### config.mk
export PLATFORM = ihp-sg13g2
export DESIGN_NAME = csr_access_unit_flat
export DESIGN_NICKNAME = d
export VERILOG_FILES = /design/src/rtl/csr_access_unit_if.sv /design/src/rtl/csr_access_unit.sv /design/src/flat_wrapper.sv
export SDC_FILE = /design/constraint.sdc
export NUM_CORES = 1
export LEC_CHECK = 0
export ABC_AREA = 1
export BUFFER_PORTS_ARGS = -buffer_cell sg13g2_buf_2
export CORE_MARGIN = 20
export CORE_UTILIZATION = 50
export CTS_CLUSTER_SIZE = 6
export DETAILED_ROUTE_END_ITERATION = 6
export PLACE_DENSITY = 0.8
export SKIP_LAST_GASP = 1
export SYNTH_ARGS = -nofsm -noshare
export SYNTH_HDL_FRONTEND = slang
export SYNTH_SLANG_ARGS = --single-unit
### constraint.sdc
create_clock -name clk -period 1.1 [get_ports clk]
set_input_delay 0.11 -clock clk [delete_from_list [all_inputs] [get_ports clk]]
set_output_delay 0.11 -clock clk [all_outputs]
set_load 0.03 [all_outputs]
### src/rtl/csr_access_unit_if.sv
// Request, CSR-file and response signals shared between the CSR access unit
// and its environment; the unit uses the slave view, the requester the master view.
interface csr_access_unit_if;
  logic        req_valid;
  logic        req_ready;
  logic [2:0]  req_funct3;
  logic [11:0] req_csr_addr;
  logic [31:0] req_rs1_data;
  logic [4:0]  req_rs1_field;
  logic [4:0]  req_rd;

  logic [11:0] csr_read_addr;
  logic [31:0] csr_data_read;
  logic        csr_write_en;
  logic [11:0] csr_write_addr;
  logic [31:0] csr_data_write;

  logic        resp_valid;
  logic        resp_ready;
  logic [4:0]  resp_rd;
  logic [31:0] resp_data;
  logic        resp_illegal;

  modport master (
    output req_valid, req_funct3, req_csr_addr, req_rs1_data, req_rs1_field, req_rd,
    input  req_ready,
    input  csr_read_addr, csr_write_en, csr_write_addr, csr_data_write,
    output csr_data_read,
    input  resp_valid, resp_rd, resp_data, resp_illegal,
    output resp_ready
  );

  modport slave (
    input  req_valid, req_funct3, req_csr_addr, req_rs1_data, req_rs1_field, req_rd,
    output req_ready,
    output csr_read_addr, csr_write_en, csr_write_addr, csr_data_write,
    input  csr_data_read,
    output resp_valid, resp_rd, resp_data, resp_illegal,
    input  resp_ready
  );
endinterface

### src/rtl/csr_access_unit.sv
// Executes one RISC-V CSR instruction at a time as a read-modify-write on the
// CSR file: IDLE -> READ -> WRITE -> RESP, with all outputs registered.
module csr_access_unit #(
  parameter int CSR_ADDR_LEN = 4
) (
  input  logic                clk,
  input  logic                rst,
  csr_access_unit_if.slave    bus,
  output logic                busy
);

  typedef enum logic [1:0] {IDLE, READ, WRITE, RESP} state_t;

  // Address bits above the implemented CSR space; any set bit makes the request illegal.
  localparam logic [11:0] ADDR_HI_MASK = 12'hFFF << CSR_ADDR_LEN;

  state_t      state_q, state_d;
  logic [2:0]  funct3_q, funct3_d;
  logic [11:0] addr_q, addr_d;
  logic [31:0] rs1_data_q, rs1_data_d;
  logic [4:0]  rs1_field_q, rs1_field_d;
  logic [4:0]  rd_q, rd_d;
  logic [31:0] old_q, old_d;
  logic        illegal_q, illegal_d;

  logic        req_ready_q, req_ready_d;
  logic        busy_q, busy_d;
  logic        write_en_q, write_en_d;
  logic [11:0] write_addr_q, write_addr_d;
  logic [31:0] write_data_q, write_data_d;
  logic        resp_valid_q, resp_valid_d;
  logic [4:0]  resp_rd_q, resp_rd_d;
  logic [31:0] resp_data_q, resp_data_d;
  logic        resp_illegal_q, resp_illegal_d;

  logic [31:0] operand;
  logic [31:0] new_value;
  logic        suppress;

  always_comb begin
    operand   = funct3_q[2] ? {27'b0, rs1_field_q} : rs1_data_q;
    case (funct3_q[1:0])
      2'b10:   new_value = bus.csr_data_read | operand;
      2'b11:   new_value = bus.csr_data_read & ~operand;
      default: new_value = operand;
    endcase
    suppress  = (funct3_q[1:0] != 2'b01) && (rs1_field_q == 5'd0);

    state_d        = state_q;
    funct3_d       = funct3_q;
    addr_d         = addr_q;
    rs1_data_d     = rs1_data_q;
    rs1_field_d    = rs1_field_q;
    rd_d           = rd_q;
    old_d          = old_q;
    illegal_d      = illegal_q;
    req_ready_d    = req_ready_q;
    busy_d         = busy_q;
    write_en_d     = write_en_q;
    write_addr_d   = write_addr_q;
    write_data_d   = write_data_q;
    resp_valid_d   = resp_valid_q;
    resp_rd_d      = resp_rd_q;
    resp_data_d    = resp_data_q;
    resp_illegal_d = resp_illegal_q;

    case (state_q)
      IDLE: begin
        if (bus.req_valid && req_ready_q) begin
          funct3_d    = bus.req_funct3;
          addr_d      = bus.req_csr_addr;
          rs1_data_d  = bus.req_rs1_data;
          rs1_field_d = bus.req_rs1_field;
          rd_d        = bus.req_rd;
          illegal_d   = (bus.req_funct3[1:0] == 2'b00) ||
                        ((bus.req_csr_addr & ADDR_HI_MASK) != 12'd0);
          req_ready_d = 1'b0;
          busy_d      = 1'b1;
          state_d     = READ;
        end
      end
      READ: begin
        old_d        = bus.csr_data_read;
        write_en_d   = !illegal_q && !suppress;
        write_addr_d = addr_q;
        write_data_d = new_value;
        state_d      = WRITE;
      end
      WRITE: begin
        write_en_d     = 1'b0;
        resp_valid_d   = 1'b1;
        resp_rd_d      = rd_q;
        resp_data_d    = illegal_q ? 32'd0 : old_q;
        resp_illegal_d = illegal_q;
        state_d        = RESP;
      end
      RESP: begin
        if (bus.resp_ready) begin
          resp_valid_d = 1'b0;
          req_ready_d  = 1'b1;
          busy_d       = 1'b0;
          state_d      = IDLE;
        end
      end
      default: state_d = IDLE;
    endcase
  end

  always_ff @(posedge clk) begin
    if (rst) begin
      state_q        <= IDLE;
      funct3_q       <= '0;
      addr_q         <= '0;
      rs1_data_q     <= '0;
      rs1_field_q    <= '0;
      rd_q           <= '0;
      old_q          <= '0;
      illegal_q      <= 1'b0;
      req_ready_q    <= 1'b1;
      busy_q         <= 1'b0;
      write_en_q     <= 1'b0;
      write_addr_q   <= '0;
      write_data_q   <= '0;
      resp_valid_q   <= 1'b0;
      resp_rd_q      <= '0;
      resp_data_q    <= '0;
      resp_illegal_q <= 1'b0;
    end else begin
      state_q        <= state_d;
      funct3_q       <= funct3_d;
      addr_q         <= addr_d;
      rs1_data_q     <= rs1_data_d;
      rs1_field_q    <= rs1_field_d;
      rd_q           <= rd_d;
      old_q          <= old_d;
      illegal_q      <= illegal_d;
      req_ready_q    <= req_ready_d;
      busy_q         <= busy_d;
      write_en_q     <= write_en_d;
      write_addr_q   <= write_addr_d;
      write_data_q   <= write_data_d;
      resp_valid_q   <= resp_valid_d;
      resp_rd_q      <= resp_rd_d;
      resp_data_q    <= resp_data_d;
      resp_illegal_q <= resp_illegal_d;
    end
  end

  // The CSR file commits on the edge that ends WRITE, so a reset raised during
  // WRITE must mask the strobe immediately to keep that write from landing.
  assign bus.csr_write_en   = write_en_q & ~rst;
  assign bus.csr_write_addr = write_addr_q;
  assign bus.csr_data_write = write_data_q;
  assign bus.csr_read_addr  = addr_q;
  assign bus.req_ready      = req_ready_q;
  assign bus.resp_valid     = resp_valid_q;
  assign bus.resp_rd        = resp_rd_q;
  assign bus.resp_data      = resp_data_q;
  assign bus.resp_illegal   = resp_illegal_q;
  assign busy               = busy_q;

endmodule

### src/flat_wrapper.sv
// flat-port wrapper written by rule: the top's interface ports become plain ports
module csr_access_unit_flat 
#(
  parameter int CSR_ADDR_LEN = 4
)
  (clk, rst, busy, bus_req_valid, bus_req_funct3, bus_req_csr_addr, bus_req_rs1_data, bus_req_rs1_field, bus_req_rd, bus_req_ready, bus_csr_read_addr, bus_csr_write_en, bus_csr_write_addr, bus_csr_data_write, bus_csr_data_read, bus_resp_valid, bus_resp_rd, bus_resp_data, bus_resp_illegal, bus_resp_ready);
  csr_access_unit_if bus_i ();
  input  logic clk;
  input  logic rst;
  output logic busy;
  input wire logic [$bits(bus_i.req_valid)-1:0] bus_req_valid;
  input wire logic [$bits(bus_i.req_funct3)-1:0] bus_req_funct3;
  input wire logic [$bits(bus_i.req_csr_addr)-1:0] bus_req_csr_addr;
  input wire logic [$bits(bus_i.req_rs1_data)-1:0] bus_req_rs1_data;
  input wire logic [$bits(bus_i.req_rs1_field)-1:0] bus_req_rs1_field;
  input wire logic [$bits(bus_i.req_rd)-1:0] bus_req_rd;
  output wire logic [$bits(bus_i.req_ready)-1:0] bus_req_ready;
  output wire logic [$bits(bus_i.csr_read_addr)-1:0] bus_csr_read_addr;
  output wire logic [$bits(bus_i.csr_write_en)-1:0] bus_csr_write_en;
  output wire logic [$bits(bus_i.csr_write_addr)-1:0] bus_csr_write_addr;
  output wire logic [$bits(bus_i.csr_data_write)-1:0] bus_csr_data_write;
  input wire logic [$bits(bus_i.csr_data_read)-1:0] bus_csr_data_read;
  output wire logic [$bits(bus_i.resp_valid)-1:0] bus_resp_valid;
  output wire logic [$bits(bus_i.resp_rd)-1:0] bus_resp_rd;
  output wire logic [$bits(bus_i.resp_data)-1:0] bus_resp_data;
  output wire logic [$bits(bus_i.resp_illegal)-1:0] bus_resp_illegal;
  input wire logic [$bits(bus_i.resp_ready)-1:0] bus_resp_ready;
  assign bus_i.req_valid = bus_req_valid;
  assign bus_i.req_funct3 = bus_req_funct3;
  assign bus_i.req_csr_addr = bus_req_csr_addr;
  assign bus_i.req_rs1_data = bus_req_rs1_data;
  assign bus_i.req_rs1_field = bus_req_rs1_field;
  assign bus_i.req_rd = bus_req_rd;
  assign bus_req_ready = bus_i.req_ready;
  assign bus_csr_read_addr = bus_i.csr_read_addr;
  assign bus_csr_write_en = bus_i.csr_write_en;
  assign bus_csr_write_addr = bus_i.csr_write_addr;
  assign bus_csr_data_write = bus_i.csr_data_write;
  assign bus_i.csr_data_read = bus_csr_data_read;
  assign bus_resp_valid = bus_i.resp_valid;
  assign bus_resp_rd = bus_i.resp_rd;
  assign bus_resp_data = bus_i.resp_data;
  assign bus_resp_illegal = bus_i.resp_illegal;
  assign bus_i.resp_ready = bus_resp_ready;
  csr_access_unit #(.CSR_ADDR_LEN(CSR_ADDR_LEN)) u_core (.clk(clk), .rst(rst), .bus(bus_i), .busy(busy));
endmodule
==> metrics.cfg, run 1 <==
[placed_design]
place_congestion = 0.560
place_area_um2 = 17900
io_buffers = 190
dp_hpwl_mm = 26.8
dp_slack_ns = -0.106

[die]
taps = 0
die_w_um = 211
start_util = 0.514
core_um2 = 28300
fp.dieArea_um2 = 44400
io_pins = 191
die_h_um = 211
rows = 44

[timing]
setup_viol = 0
rsz0062_at_grt = yes
period_share = 0.944
tightest_slew_ns = 0.215
setup_ws_ns = 0.0619
slew_viol_final = 0
clock_skew_ns = 0.00761
hold_viol = 0
hold_ws_ns = 0.0426
timing.fmax_mhz = 963
slew_headroom = 0.914
drv_fanout = 1
fin_crit_ns = 1.04

[cells_and_area]
fin_nets = 1502
diodes = 0
drive_above_1_share = 0.215
synthToLayoutAreaGrowth_pct = 44.4
fin_area_um2 = 21000
fillCellCount = 1172

[yosys]
ys_ff_latch = 178
synthCells = 842
ys.flop_type = dfrbpq_1
yosys.area.top_type = dfrbpq_1
synthTopCellsByCount = dfrbpq_1 (178), a21oi_1 (166), o21ai_1 (136)
syn_avg_cell_area_um2 = 17.3
synth_comb_area_leader = compound AO/OA/AOI/OAI gates
ys_types = 24
muxShareOfSynthArea = 0
synth-simple-area-share = 0.0874
yosysSeqAreaShare = 0.598
yosys_warnings = 1
synth.area.top_cells = dfrbpq_1 (60%), a21oi_1 (10%), o21ai_1 (8.5%), inv_1 (3.5%), nor2_1 (3.1%)
synthXorXnorAreaFrac = 0.000996
synth_area_um2 = 14600
synth_top_area_share = 0.598
synth_compound_area_frac = 0.213
synth.most_common_cell = dfrbpq_1

[setup_path]
critPathBufInv = 3
reg2reg_depth = 7
r2r_slack_ns = 0.06
crit_path_start_kind = flop
slowest_stage = dfrbpq_2
cp-startpoint = u_core.state_q[1]
r2r-start = u_core.state_q[1]
path_class = reg -> reg
cp-endpoint = u_core.rs1_data_q[27]
cp_data_arrival_time_ns = 1.28
path_delay_family = buffers and inverters
worstPathMaxFanout = 8
cp.required_ns = 1.34
cpPeakStageDelay_ns = 0.22
cp-end-kind = flop
r2r_end = u_core.rs1_data_q[27]
crit_path_cell_trace = nor2_2 > nand2b_1 > buf_4 > buf_8 > buf_2 > o21ai_1 > a21oi_1
cp.depth = 7

[global_routing]
first_global_vias = 7850
overflow = 0
grt_use_total = 0.112
antenna_found_initial = 0
grt_max_degree = 17
grt_pass1_wl_mm = 56.5

[drt]
first_pass_iters = 5
drc_errors = 0
vias_per_cell = 5.58
routedWlPerCell_um = 26.7
wirelength_mm = 37.9
routed-via-count = 7935
drtIter0Drc = 627
postRouteAntennaNets = 0

[clocking]
clkSinkCount = 178
htreeDepth = 5
clkLatencyLatePin_ns = 0.37
clk_pin_slew_worst_paths_ns = 0.03
cts.path.max_buffers = 3
cts-root-buf = buf_8
cts_buffers = 49
cts_tree = built

[pwr]
vdd_drop_max_uv = 19500
power.leakage_nw = 634
powerDensity_nw_per_um2 = 1150

[min_path]
hold_path.class = in -> reg
timing.hold.worst_path_depth = 4

[job]
cap_violations = 0

[run_status]
outcome = complete, but fails checks
violations = fanout limit

==> placed cells by master, fill, tap and decap left out, types with 4 or more instances in the layout <==
cell / synthesis / routed
nor2_1: 63 / 62
dlygate4sd3_1: 0 / 91
buf_8: 14 / 48
o21ai_1: 136 / 136
nand2b_1: 4 / 4
nand2_1: 44 / 42
dfrbpq_1: 178 / 175
buf_2: 28 / 221
nor3_1: 27 / 27
tiehi: 1 / 178
a22oi_1: 32 / 32
nand3_1: 18 / 18
inv_1: 95 / 109
a21oi_1: 166 / 163
buf_1: 13 / 74
buf_16: 1 / 16
buf_4: 13 / 7
==> sequential cells by signal, indices dropped and copies added, names as in the netlist, 2 cells and up <==
name and cells:
u_core.bus.csr_data_write 32, u_core.bus.csr_read_addr 12, u_core.bus.csr_write_addr 12, u_core.bus.resp_data 32, u_core.bus.resp_rd 5, u_core.funct3_q 3
u_core.old_q 32, u_core.rd_q 5, u_core.rs1_data_q 32, u_core.rs1_field_q 5, u_core.state_q 2
==> worst register-to-register path, delay by kind of cell, from the launching register on <==
kind	cells	stage delay [ns]
simple gates	2	0.18
flops	1	0.22
compound gates	2	0.19
buf+inv	3	0.30
==> metal layers <==
| metal | wire [um] | up-vias | GRT usage | part of all wire |
|---|---|---|---|---|
| Metal4 | 2070 | 2 | 0.00269 | 0.055 |
| Metal3 | 16100 | 322 | 0.169 | 0.43 |
| Metal5 | 17 | - | 0 | 0.00045 |
| Metal1 | - | 3949 | - | - |
| Metal2 | 19700 | 3662 | 0.291 | 0.52 |
==> how the worst min path moves through the flow <==
stage                     startpoint                        to  slack [ns]
6_report                         rst  u_core.bus.resp_data[19]        0.04
3_5_place_dp   u_core.rs1_data_q[31]     u_core.rs1_data_q[31]        0.28
5_1_grt                          rst  u_core.bus.resp_data[19]        0.02
4_1_cts                          rst  u_core.bus.resp_data[19]        0.01
3_3_place_gp          u_core.rd_q[1]     u_core.bus.resp_rd[1]        0.28
2_1_floorplan   bus_csr_data_read[0]           u_core.old_q[0]        0.21
==> kinds of logic after synthesis <==
logic type             count (synthesis)
flip-flops                           178
AO/OA/AOI/OAI                        335
XOR/XNOR                               1
buffers and inverters                166
other                                  1
AND/OR/NAND/NOR                      161
==> power by group <==
group / internal (W) / switching (W)
logic: 0.00217 / 0.00361
clock network: 0.00435 / 0.00214
registers: 0.0112 / 0.000678
==> area by class of cell <==
| class | instances | area [um2] | area share |
|---|---|---|---|
| inverters | 97 | 543 | 0.0258 |
| tie cells | 178 | 1290 | 0.0614 |
| clock inverters | 14 | 76.2 | 0.00362 |
| flip-flops and latches | 178 | 8730 | 0.415 |
| clock buffers | 49 | 1500 | 0.0715 |
| multi-input cells | 497 | 4420 | 0.210 |
| repair buffers | 408 | 4480 | 0.213 |
==> metrics by stage <==
stage	power, W	util	TNS [ns]	cells
2_1_floorplan	0.0155	-	0	1019
3_3_place_gp	0.0170	0.631	0	1263
3_5_place_dp	0.0172	0.631	-0.450	1264
4_1_cts	0.0239	0.740	0	1418
5_1_grt	0.0251	0.742	-0.00527	1421
6_report	0.0241	0.742	0	1421
==> what timing repair did <==
item,in CTS,in global routing
endpoints found under the hold margin,97,0
setup endpoints to repair,25,33
setup buffers,0,3
pin swaps,1,3
gates resized for setup,4,13
hold buffers,91,0
No activity file was read; power rests on OpenSTA's default activity.
==> run 2, diff against run 1 <==
--- a/config.mk
+++ b/config.mk
@@ -7,6 +7,7 @@
 export LEC_CHECK = 0
 export ABC_AREA = 1
 export BUFFER_PORTS_ARGS = -buffer_cell sg13g2_buf_2
+export CORE_ASPECT_RATIO = 0.5
 export CORE_MARGIN = 20
 export CORE_UTILIZATION = 50
 export CTS_CLUSTER_SIZE = 6
==> constraint.sdc (replaced) <==
create_clock -name clk -period 1.3 [get_ports clk]
set_input_delay 0.13 -clock clk [delete_from_list [all_inputs] [get_ports clk]]
set_output_delay 0.13 -clock clk [all_outputs]
set_load 0.03 [all_outputs]
==> metrics.cfg, run 2 (same netlist as run 1, synthesis figures left out) <==
[placed_design]
place_congestion = 0.520  ; was 0.560
io_buffers = 190  ; unchanged
dp_hpwl_mm = 25.7  ; was 26.8 mm
dp_cells = 1252  ; was 1264

[drt]
routedWlPerCell_um = 25.7  ; was 26.7 um
first_pass_iters = 4  ; was 5
drc_errors = 0  ; unchanged
postRouteAntennaNets = 0  ; unchanged
vias_per_cell = 5.62  ; was 5.58
drtIter0Drc = 472  ; was 627
wirelength_mm = 36.1  ; was 37.9 mm
routed-via-count = 7892  ; was 7935

[die]
taps = 0  ; unchanged
rows = 31  ; was 44
die_w_um = 281  ; was 211 um
core_um2 = 28200  ; was 28300 um2
fp.dieArea_um2 = 45200  ; was 44400 um2
start_util = 0.516  ; was 0.514
die_h_um = 161  ; was 211 um
io_pins = 191  ; unchanged

[clocking]
clk_pin_slew_worst_paths_ns = 0.03  ; about the same
cts-root-buf = buf_8  ; unchanged
cts.path.max_buffers = 3  ; unchanged
clkLatencyLatePin_ns = 0.37  ; about the same
cts_resized = 0  ; was 4
cts_setup_buffers = 0  ; unchanged
cts_buffers = 49  ; unchanged
clkSinkCount = 178  ; unchanged
cts_tree = built  ; unchanged
htreeDepth = 5  ; unchanged
cts_hold_buffers = 89  ; was 91

[setup_path]
r2r_slack_ns = 0.1  ; was 0.06 ns
cpPeakStageDelay_ns = 0.29  ; was 0.22 ns
crit_path_start_kind = flop  ; unchanged
reg2reg_depth = 8  ; was 7
r2r-start = u_core.state_q[0]  ; was u_core.state_q[1]
cp.required_ns = 1.54  ; was 1.34 ns
worstPathMaxFanout = 8  ; unchanged
r2r_end = u_core.bus.csr_data_write[8]  ; was u_core.rs1_data_q[27]
cpMostUsedCell = buf_8
path_class = reg -> reg  ; unchanged
cp_data_arrival_time_ns = 1.45  ; was 1.28 ns
slowest_stage = dfrbpq_1  ; was dfrbpq_2
crit_path_cell_trace = inv_8 > nor2_1 > buf_8 > buf_8 > buf_2 > buf_1 > o21ai_1 > a21oi_1  ; was nor2_2 > nand2b_1 > buf_4 > buf_8 > buf_2 > o21ai_1 > a21oi_1
cp-end-kind = flop  ; unchanged

[timing]
drv_fanout = 1  ; unchanged
rsz0062_at_grt = no  ; was yes
slew_viol_final = 0  ; unchanged
hold_ws_ns = 0.0158  ; was 0.0426 ns
setup_viol = 0  ; unchanged
clock_skew_ns = 0.0109  ; was 0.00761 ns
hold_viol = 0  ; unchanged
timing.fmax_mhz = 830  ; was 963 MHz
setup_tns_ns = 0  ; unchanged
slew_headroom = 0.915  ; was 0.914
period_share = 0.927  ; was 0.944
tightest_slew_ns = 0.214  ; was 0.215 ns
fin_crit_ns = 1.20  ; was 1.04 ns

[pwr]
powerDensity_nw_per_um2 = 973  ; was 1150 nW/um2
vdd_drop_max_uv = 11700  ; was 19500 uV
power.leakage_nw = 652  ; was 634 nW
finalPower_w = 0.0202  ; was 0.0241 W

[global_routing]
overflow = 0  ; unchanged
grt_use_total = 0.102  ; was 0.112
grt_max_degree = 17  ; unchanged
antenna_found_initial = 0  ; unchanged
first_global_vias = 7682  ; was 7850
grt_pass1_wl_mm = 54.4  ; was 56.5 mm

[min_path]
holdPathEnd = u_core.rs1_data_q[4]  ; was u_core.bus.resp_data[19]
min_from = bus_req_rs1_data[4]  ; was rst
hold_path.class = in -> reg  ; unchanged
timing.hold.worst_path_depth = 3  ; was 4

[cells_and_area]
final_cell_mix = buf_2 (205), dfrbpq_1 (178), tiehi (178)  ; was buf_2 (221), tiehi (178), dfrbpq_1 (175)
fin_nets = 1485  ; was 1502
final_common_cell = buf_2  ; unchanged
final_cells = 1404  ; was 1421
diodes = 0  ; unchanged
synthToLayoutAreaGrowth_pct = 42.2  ; was 44.4%
drive_above_1_share = 0.194  ; was 0.215

[job]
cap_violations = 0  ; unchanged

[run_status]
outcome = complete, but fails checks  ; unchanged
violations = fanout limit  ; unchanged

[run 2: worst max path at each step]
stage | cells after the start | slack (ns) | to | startpoint
after floorplan | 7 | 0.36 | u_core.rd_q[0] | u_core.bus.req_ready
after global placement | 7 | 0.19 | u_core.bus.csr_data_write[22] | u_core.state_q[0]
after detailed placement | 8 | 0.12 | u_core.bus.csr_data_write[10] | u_core.state_q[0]
after CTS | 5 | 0.10 | bus_csr_write_en | rst
after global routing | 7 | 0.03 | u_core.bus.csr_read_addr[2] | u_core.state_q[0]
final | 8 | 0.1 | u_core.bus.csr_data_write[8] | u_core.state_q[0]
[run 2: per-stage QoR]
stage                      util  setup WS (ns)  cell area, um2
after detailed placement  0.626          0.124           17700
after CTS                 0.734          0.103           20700
after global placement    0.626          0.187           17700
after global routing      0.734         0.0338           20700
final                     0.734         0.0954           20700
after floorplan               -          0.359           15900
[run 2: routing by layer]
metal | GRT usage | up-vias | wire, um
Metal1 | - | 3922 | -
Metal2 | 0.290 | 3606 | 20600
Metal3 | 0.130 | 362 | 12800
Metal4 | 0.0104 | 2 | 2580
Metal5 | 0 | - | 5
[run 2: worst max-delay path, delay by kind of cell (launching register included)]
kind                   cells  cell delay [ns]
DFF                        1             0.29
buffers and inverters      5             0.50
and+or+nand+nor            1             0.11
AOI/OAI and AO/OA          2             0.19
[run 2: layout make-up]
type	count	area [um2]
multi-input combinational	497	4390
tie	178	1290
timing repair buffer	391	4190
clock buffer	49	1500
clock inverter	14	76.2
sequential	178	8720
inverter	97	543
fill	1135	7520
[run 2: report_power, final]
part | total [W] | internal (W) | switching (W)
Clock | 0.00548 | 0.00368 | 0.00180
Combinational | 0.00468 | 0.00167 | 0.00301
Sequential | 0.00999 | 0.00947 | 0.000524
==> run 3, diff against run 2 <==
--- a/config.mk
+++ b/config.mk
@@ -6,13 +6,13 @@
 export NUM_CORES = 1
 export LEC_CHECK = 0
 export ABC_AREA = 1
-export BUFFER_PORTS_ARGS = -buffer_cell sg13g2_buf_2
 export CORE_ASPECT_RATIO = 0.5
 export CORE_MARGIN = 20
 export CORE_UTILIZATION = 50
 export CTS_CLUSTER_SIZE = 6
 export DETAILED_ROUTE_END_ITERATION = 6
-export PLACE_DENSITY = 0.8
+export DONT_BUFFER_PORTS = 1
+export PLACE_DENSITY = 0.72
 export SKIP_LAST_GASP = 1
 export SYNTH_ARGS = -nofsm -noshare
 export SYNTH_HDL_FRONTEND = slang
==> metrics.cfg, run 3 (same netlist as run 1, synthesis figures left out) <==
[global_routing]
grt_max_degree = 48  ; was 17
overflow = 0  ; unchanged
first_global_vias = 6994  ; was 7682
antenna_found_initial = 0  ; unchanged
grt_use_total = 0.0947  ; was 0.102
grt_pass1_wl_mm = 50.4  ; was 54.4 mm

[cells_and_area]
fin_nets = 1308  ; was 1485
synthToLayoutAreaGrowth_pct = 31.6  ; was 42.2%
final_cell_mix = tiehi (178), dfrbpq_1 (176), a21oi_1 (166)  ; was buf_2 (205), dfrbpq_1 (178), tiehi (178)
final_common_cell = tiehi  ; was buf_2
drive_above_1_share = 0.0701  ; was 0.194
diodes = 0  ; unchanged

[clocking]
cts_tree = built  ; unchanged
clkLatencyLatePin_ns = 0.36  ; was 0.37 ns
clkSinkCount = 178  ; unchanged
cts-root-buf = buf_8  ; unchanged
htreeDepth = 5  ; unchanged
clk_pin_slew_worst_paths_ns = 0.03  ; about the same
cts.path.max_buffers = 3  ; unchanged
cts_buffers = 49  ; unchanged

[timing]
timing.fmax_mhz = 788  ; was 830 MHz
tightest_slew_ns = 0.261  ; was 0.214 ns
setup_viol = 0  ; unchanged
setup_tns_ns = 0  ; unchanged
drv_fanout = 2  ; was 1
slew_viol_final = 0  ; unchanged
period_share = 0.977  ; was 0.927
slew_headroom = 0.896  ; was 0.915
clock_skew_ns = 0.00576  ; was 0.0109 ns
rsz0062_at_grt = yes  ; was no
fin_crit_ns = 1.27  ; was 1.20 ns
hold_viol = 0  ; unchanged
setup_ws_ns = 0.0303  ; was 0.0954 ns

[setup_path]
r2r-start = u_core.state_q[0]  ; unchanged
worstPathMaxFanout = 8  ; unchanged
crit_path_start_kind = flop  ; unchanged
cp-startpoint = u_core.state_q[0]  ; unchanged
cp_data_arrival_time_ns = 1.50  ; was 1.45 ns
cp.required_ns = 1.53  ; was 1.54 ns
cp-end-kind = flop  ; unchanged
path_class = reg -> reg  ; unchanged

[min_path]
min_from = bus_req_csr_addr[4]  ; was bus_req_rs1_data[4]
hold_path.class = in -> reg  ; unchanged

[die]
die_w_um = 281  ; unchanged
core_um2 = 28200  ; unchanged
die_h_um = 161  ; unchanged
taps = 0  ; unchanged
start_util = 0.516  ; unchanged
rows = 31  ; unchanged
fp.dieArea_um2 = 45200  ; unchanged
io_pins = 191  ; unchanged

[drt]
vias_per_cell = 5.64  ; was 5.62
routedWlPerCell_um = 26.9  ; was 25.7 um
postRouteAntennaNets = 0  ; unchanged
drc_errors = 0  ; unchanged
drtIter0Drc = 410  ; was 472
wirelength_mm = 33.0  ; was 36.1 mm
dr_wl_metal3_mm = 12.6  ; was 12.8 mm
routed-via-count = 6925  ; was 7892
first_pass_iters = 5  ; was 4
wl_metal2_mm = 18.9  ; was 20.6 mm
wl_metal4_mm = 1.44  ; was 2.58 mm

[run_status]
outcome = complete, but fails checks  ; unchanged
violations = fanout limit  ; unchanged

[job]
cap_violations = 0  ; unchanged

[pwr]
powerDensity_nw_per_um2 = 1020  ; was 973 nW/um2
vdd_drop_max_uv = 17500  ; was 11700 uV
finalPower_w = 0.0196  ; was 0.0202 W
power.leakage_nw = 700  ; was 652 nW

[placed_design]
dp_hpwl_mm = 24.0  ; was 25.7 mm
io_buffers = 0  ; was 190
place_congestion = 0.542  ; was 0.520
dp_slack_ns = 0.143  ; was 0.124 ns

-- run 3: layout make-up --
type,count,area (um2)
Tie cell,178,1290
Fill cell,1340,9060
Timing Repair Buffer,214,2650
Inverter,97,543
Clock buffer,49,1500
Multi-Input combinational cell,497,4390
Clock inverter,14,76.2
Sequential cell,178,8720
-- run 3: repair_timing --
action / in CTS / in global routing
gates resized for setup: 0 / 4
setup buffers: 0 / 0
hold endpoints to repair: 160 / 34
hold buffers: 101 / 2
setup endpoints to repair: 0 / 7
-- run 3: path summary, 6_finish.rpt --
kind | endpoint | slack [ns] | cells after the start
max | u_core.bus.resp_data[24] | 0.03 | 7
min | u_core.illegal_q | 0.005 | 4
max reg2reg | u_core.bus.resp_data[24] | 0.03 | 7
min reg2reg | u_core.bus.resp_rd[2] | 0.29 | 2
-- run 3: power breakdown --
part	switching (W)	internal (W)
registers	0.00128	0.00948
clock network	0.00179	0.00368
logic	0.00205	0.00131
total	0.00511	0.0145
-- run 3: worst max-delay path, stage by stage, from the launching register on --
cell and delay, ns:
dfrbpq_2 0.23, inv_8 0.03, nand2_2 0.07, nor2_2 0.07, buf_2 0.16, a22oi_1 0.08, nor2_1 0.09, dlygate4sd3_1 0.41
-- run 3: per-layer routing --
layer | vias up | GRT usage | part of all wire
Metal5 | - | 0 | 0
Metal4 | 0 | 0.000677 | 0.044
Metal3 | 223 | 0.132 | 0.38
Metal2 | 3137 | 0.262 | 0.57
Metal1 | 3565 | - | -
-- run 3: per-stage QoR --
stage,hold WS (ns),cell area (um2),std cells,util
floorplan,0.229,15900,1019,-
global placement,0.207,15900,1059,0.562
detailed placement,0.211,15900,1061,0.562
CTS,-0.175,19100,1225,0.677
global route,0.0236,19200,1227,0.679
finish,0.00516,19200,1227,0.679
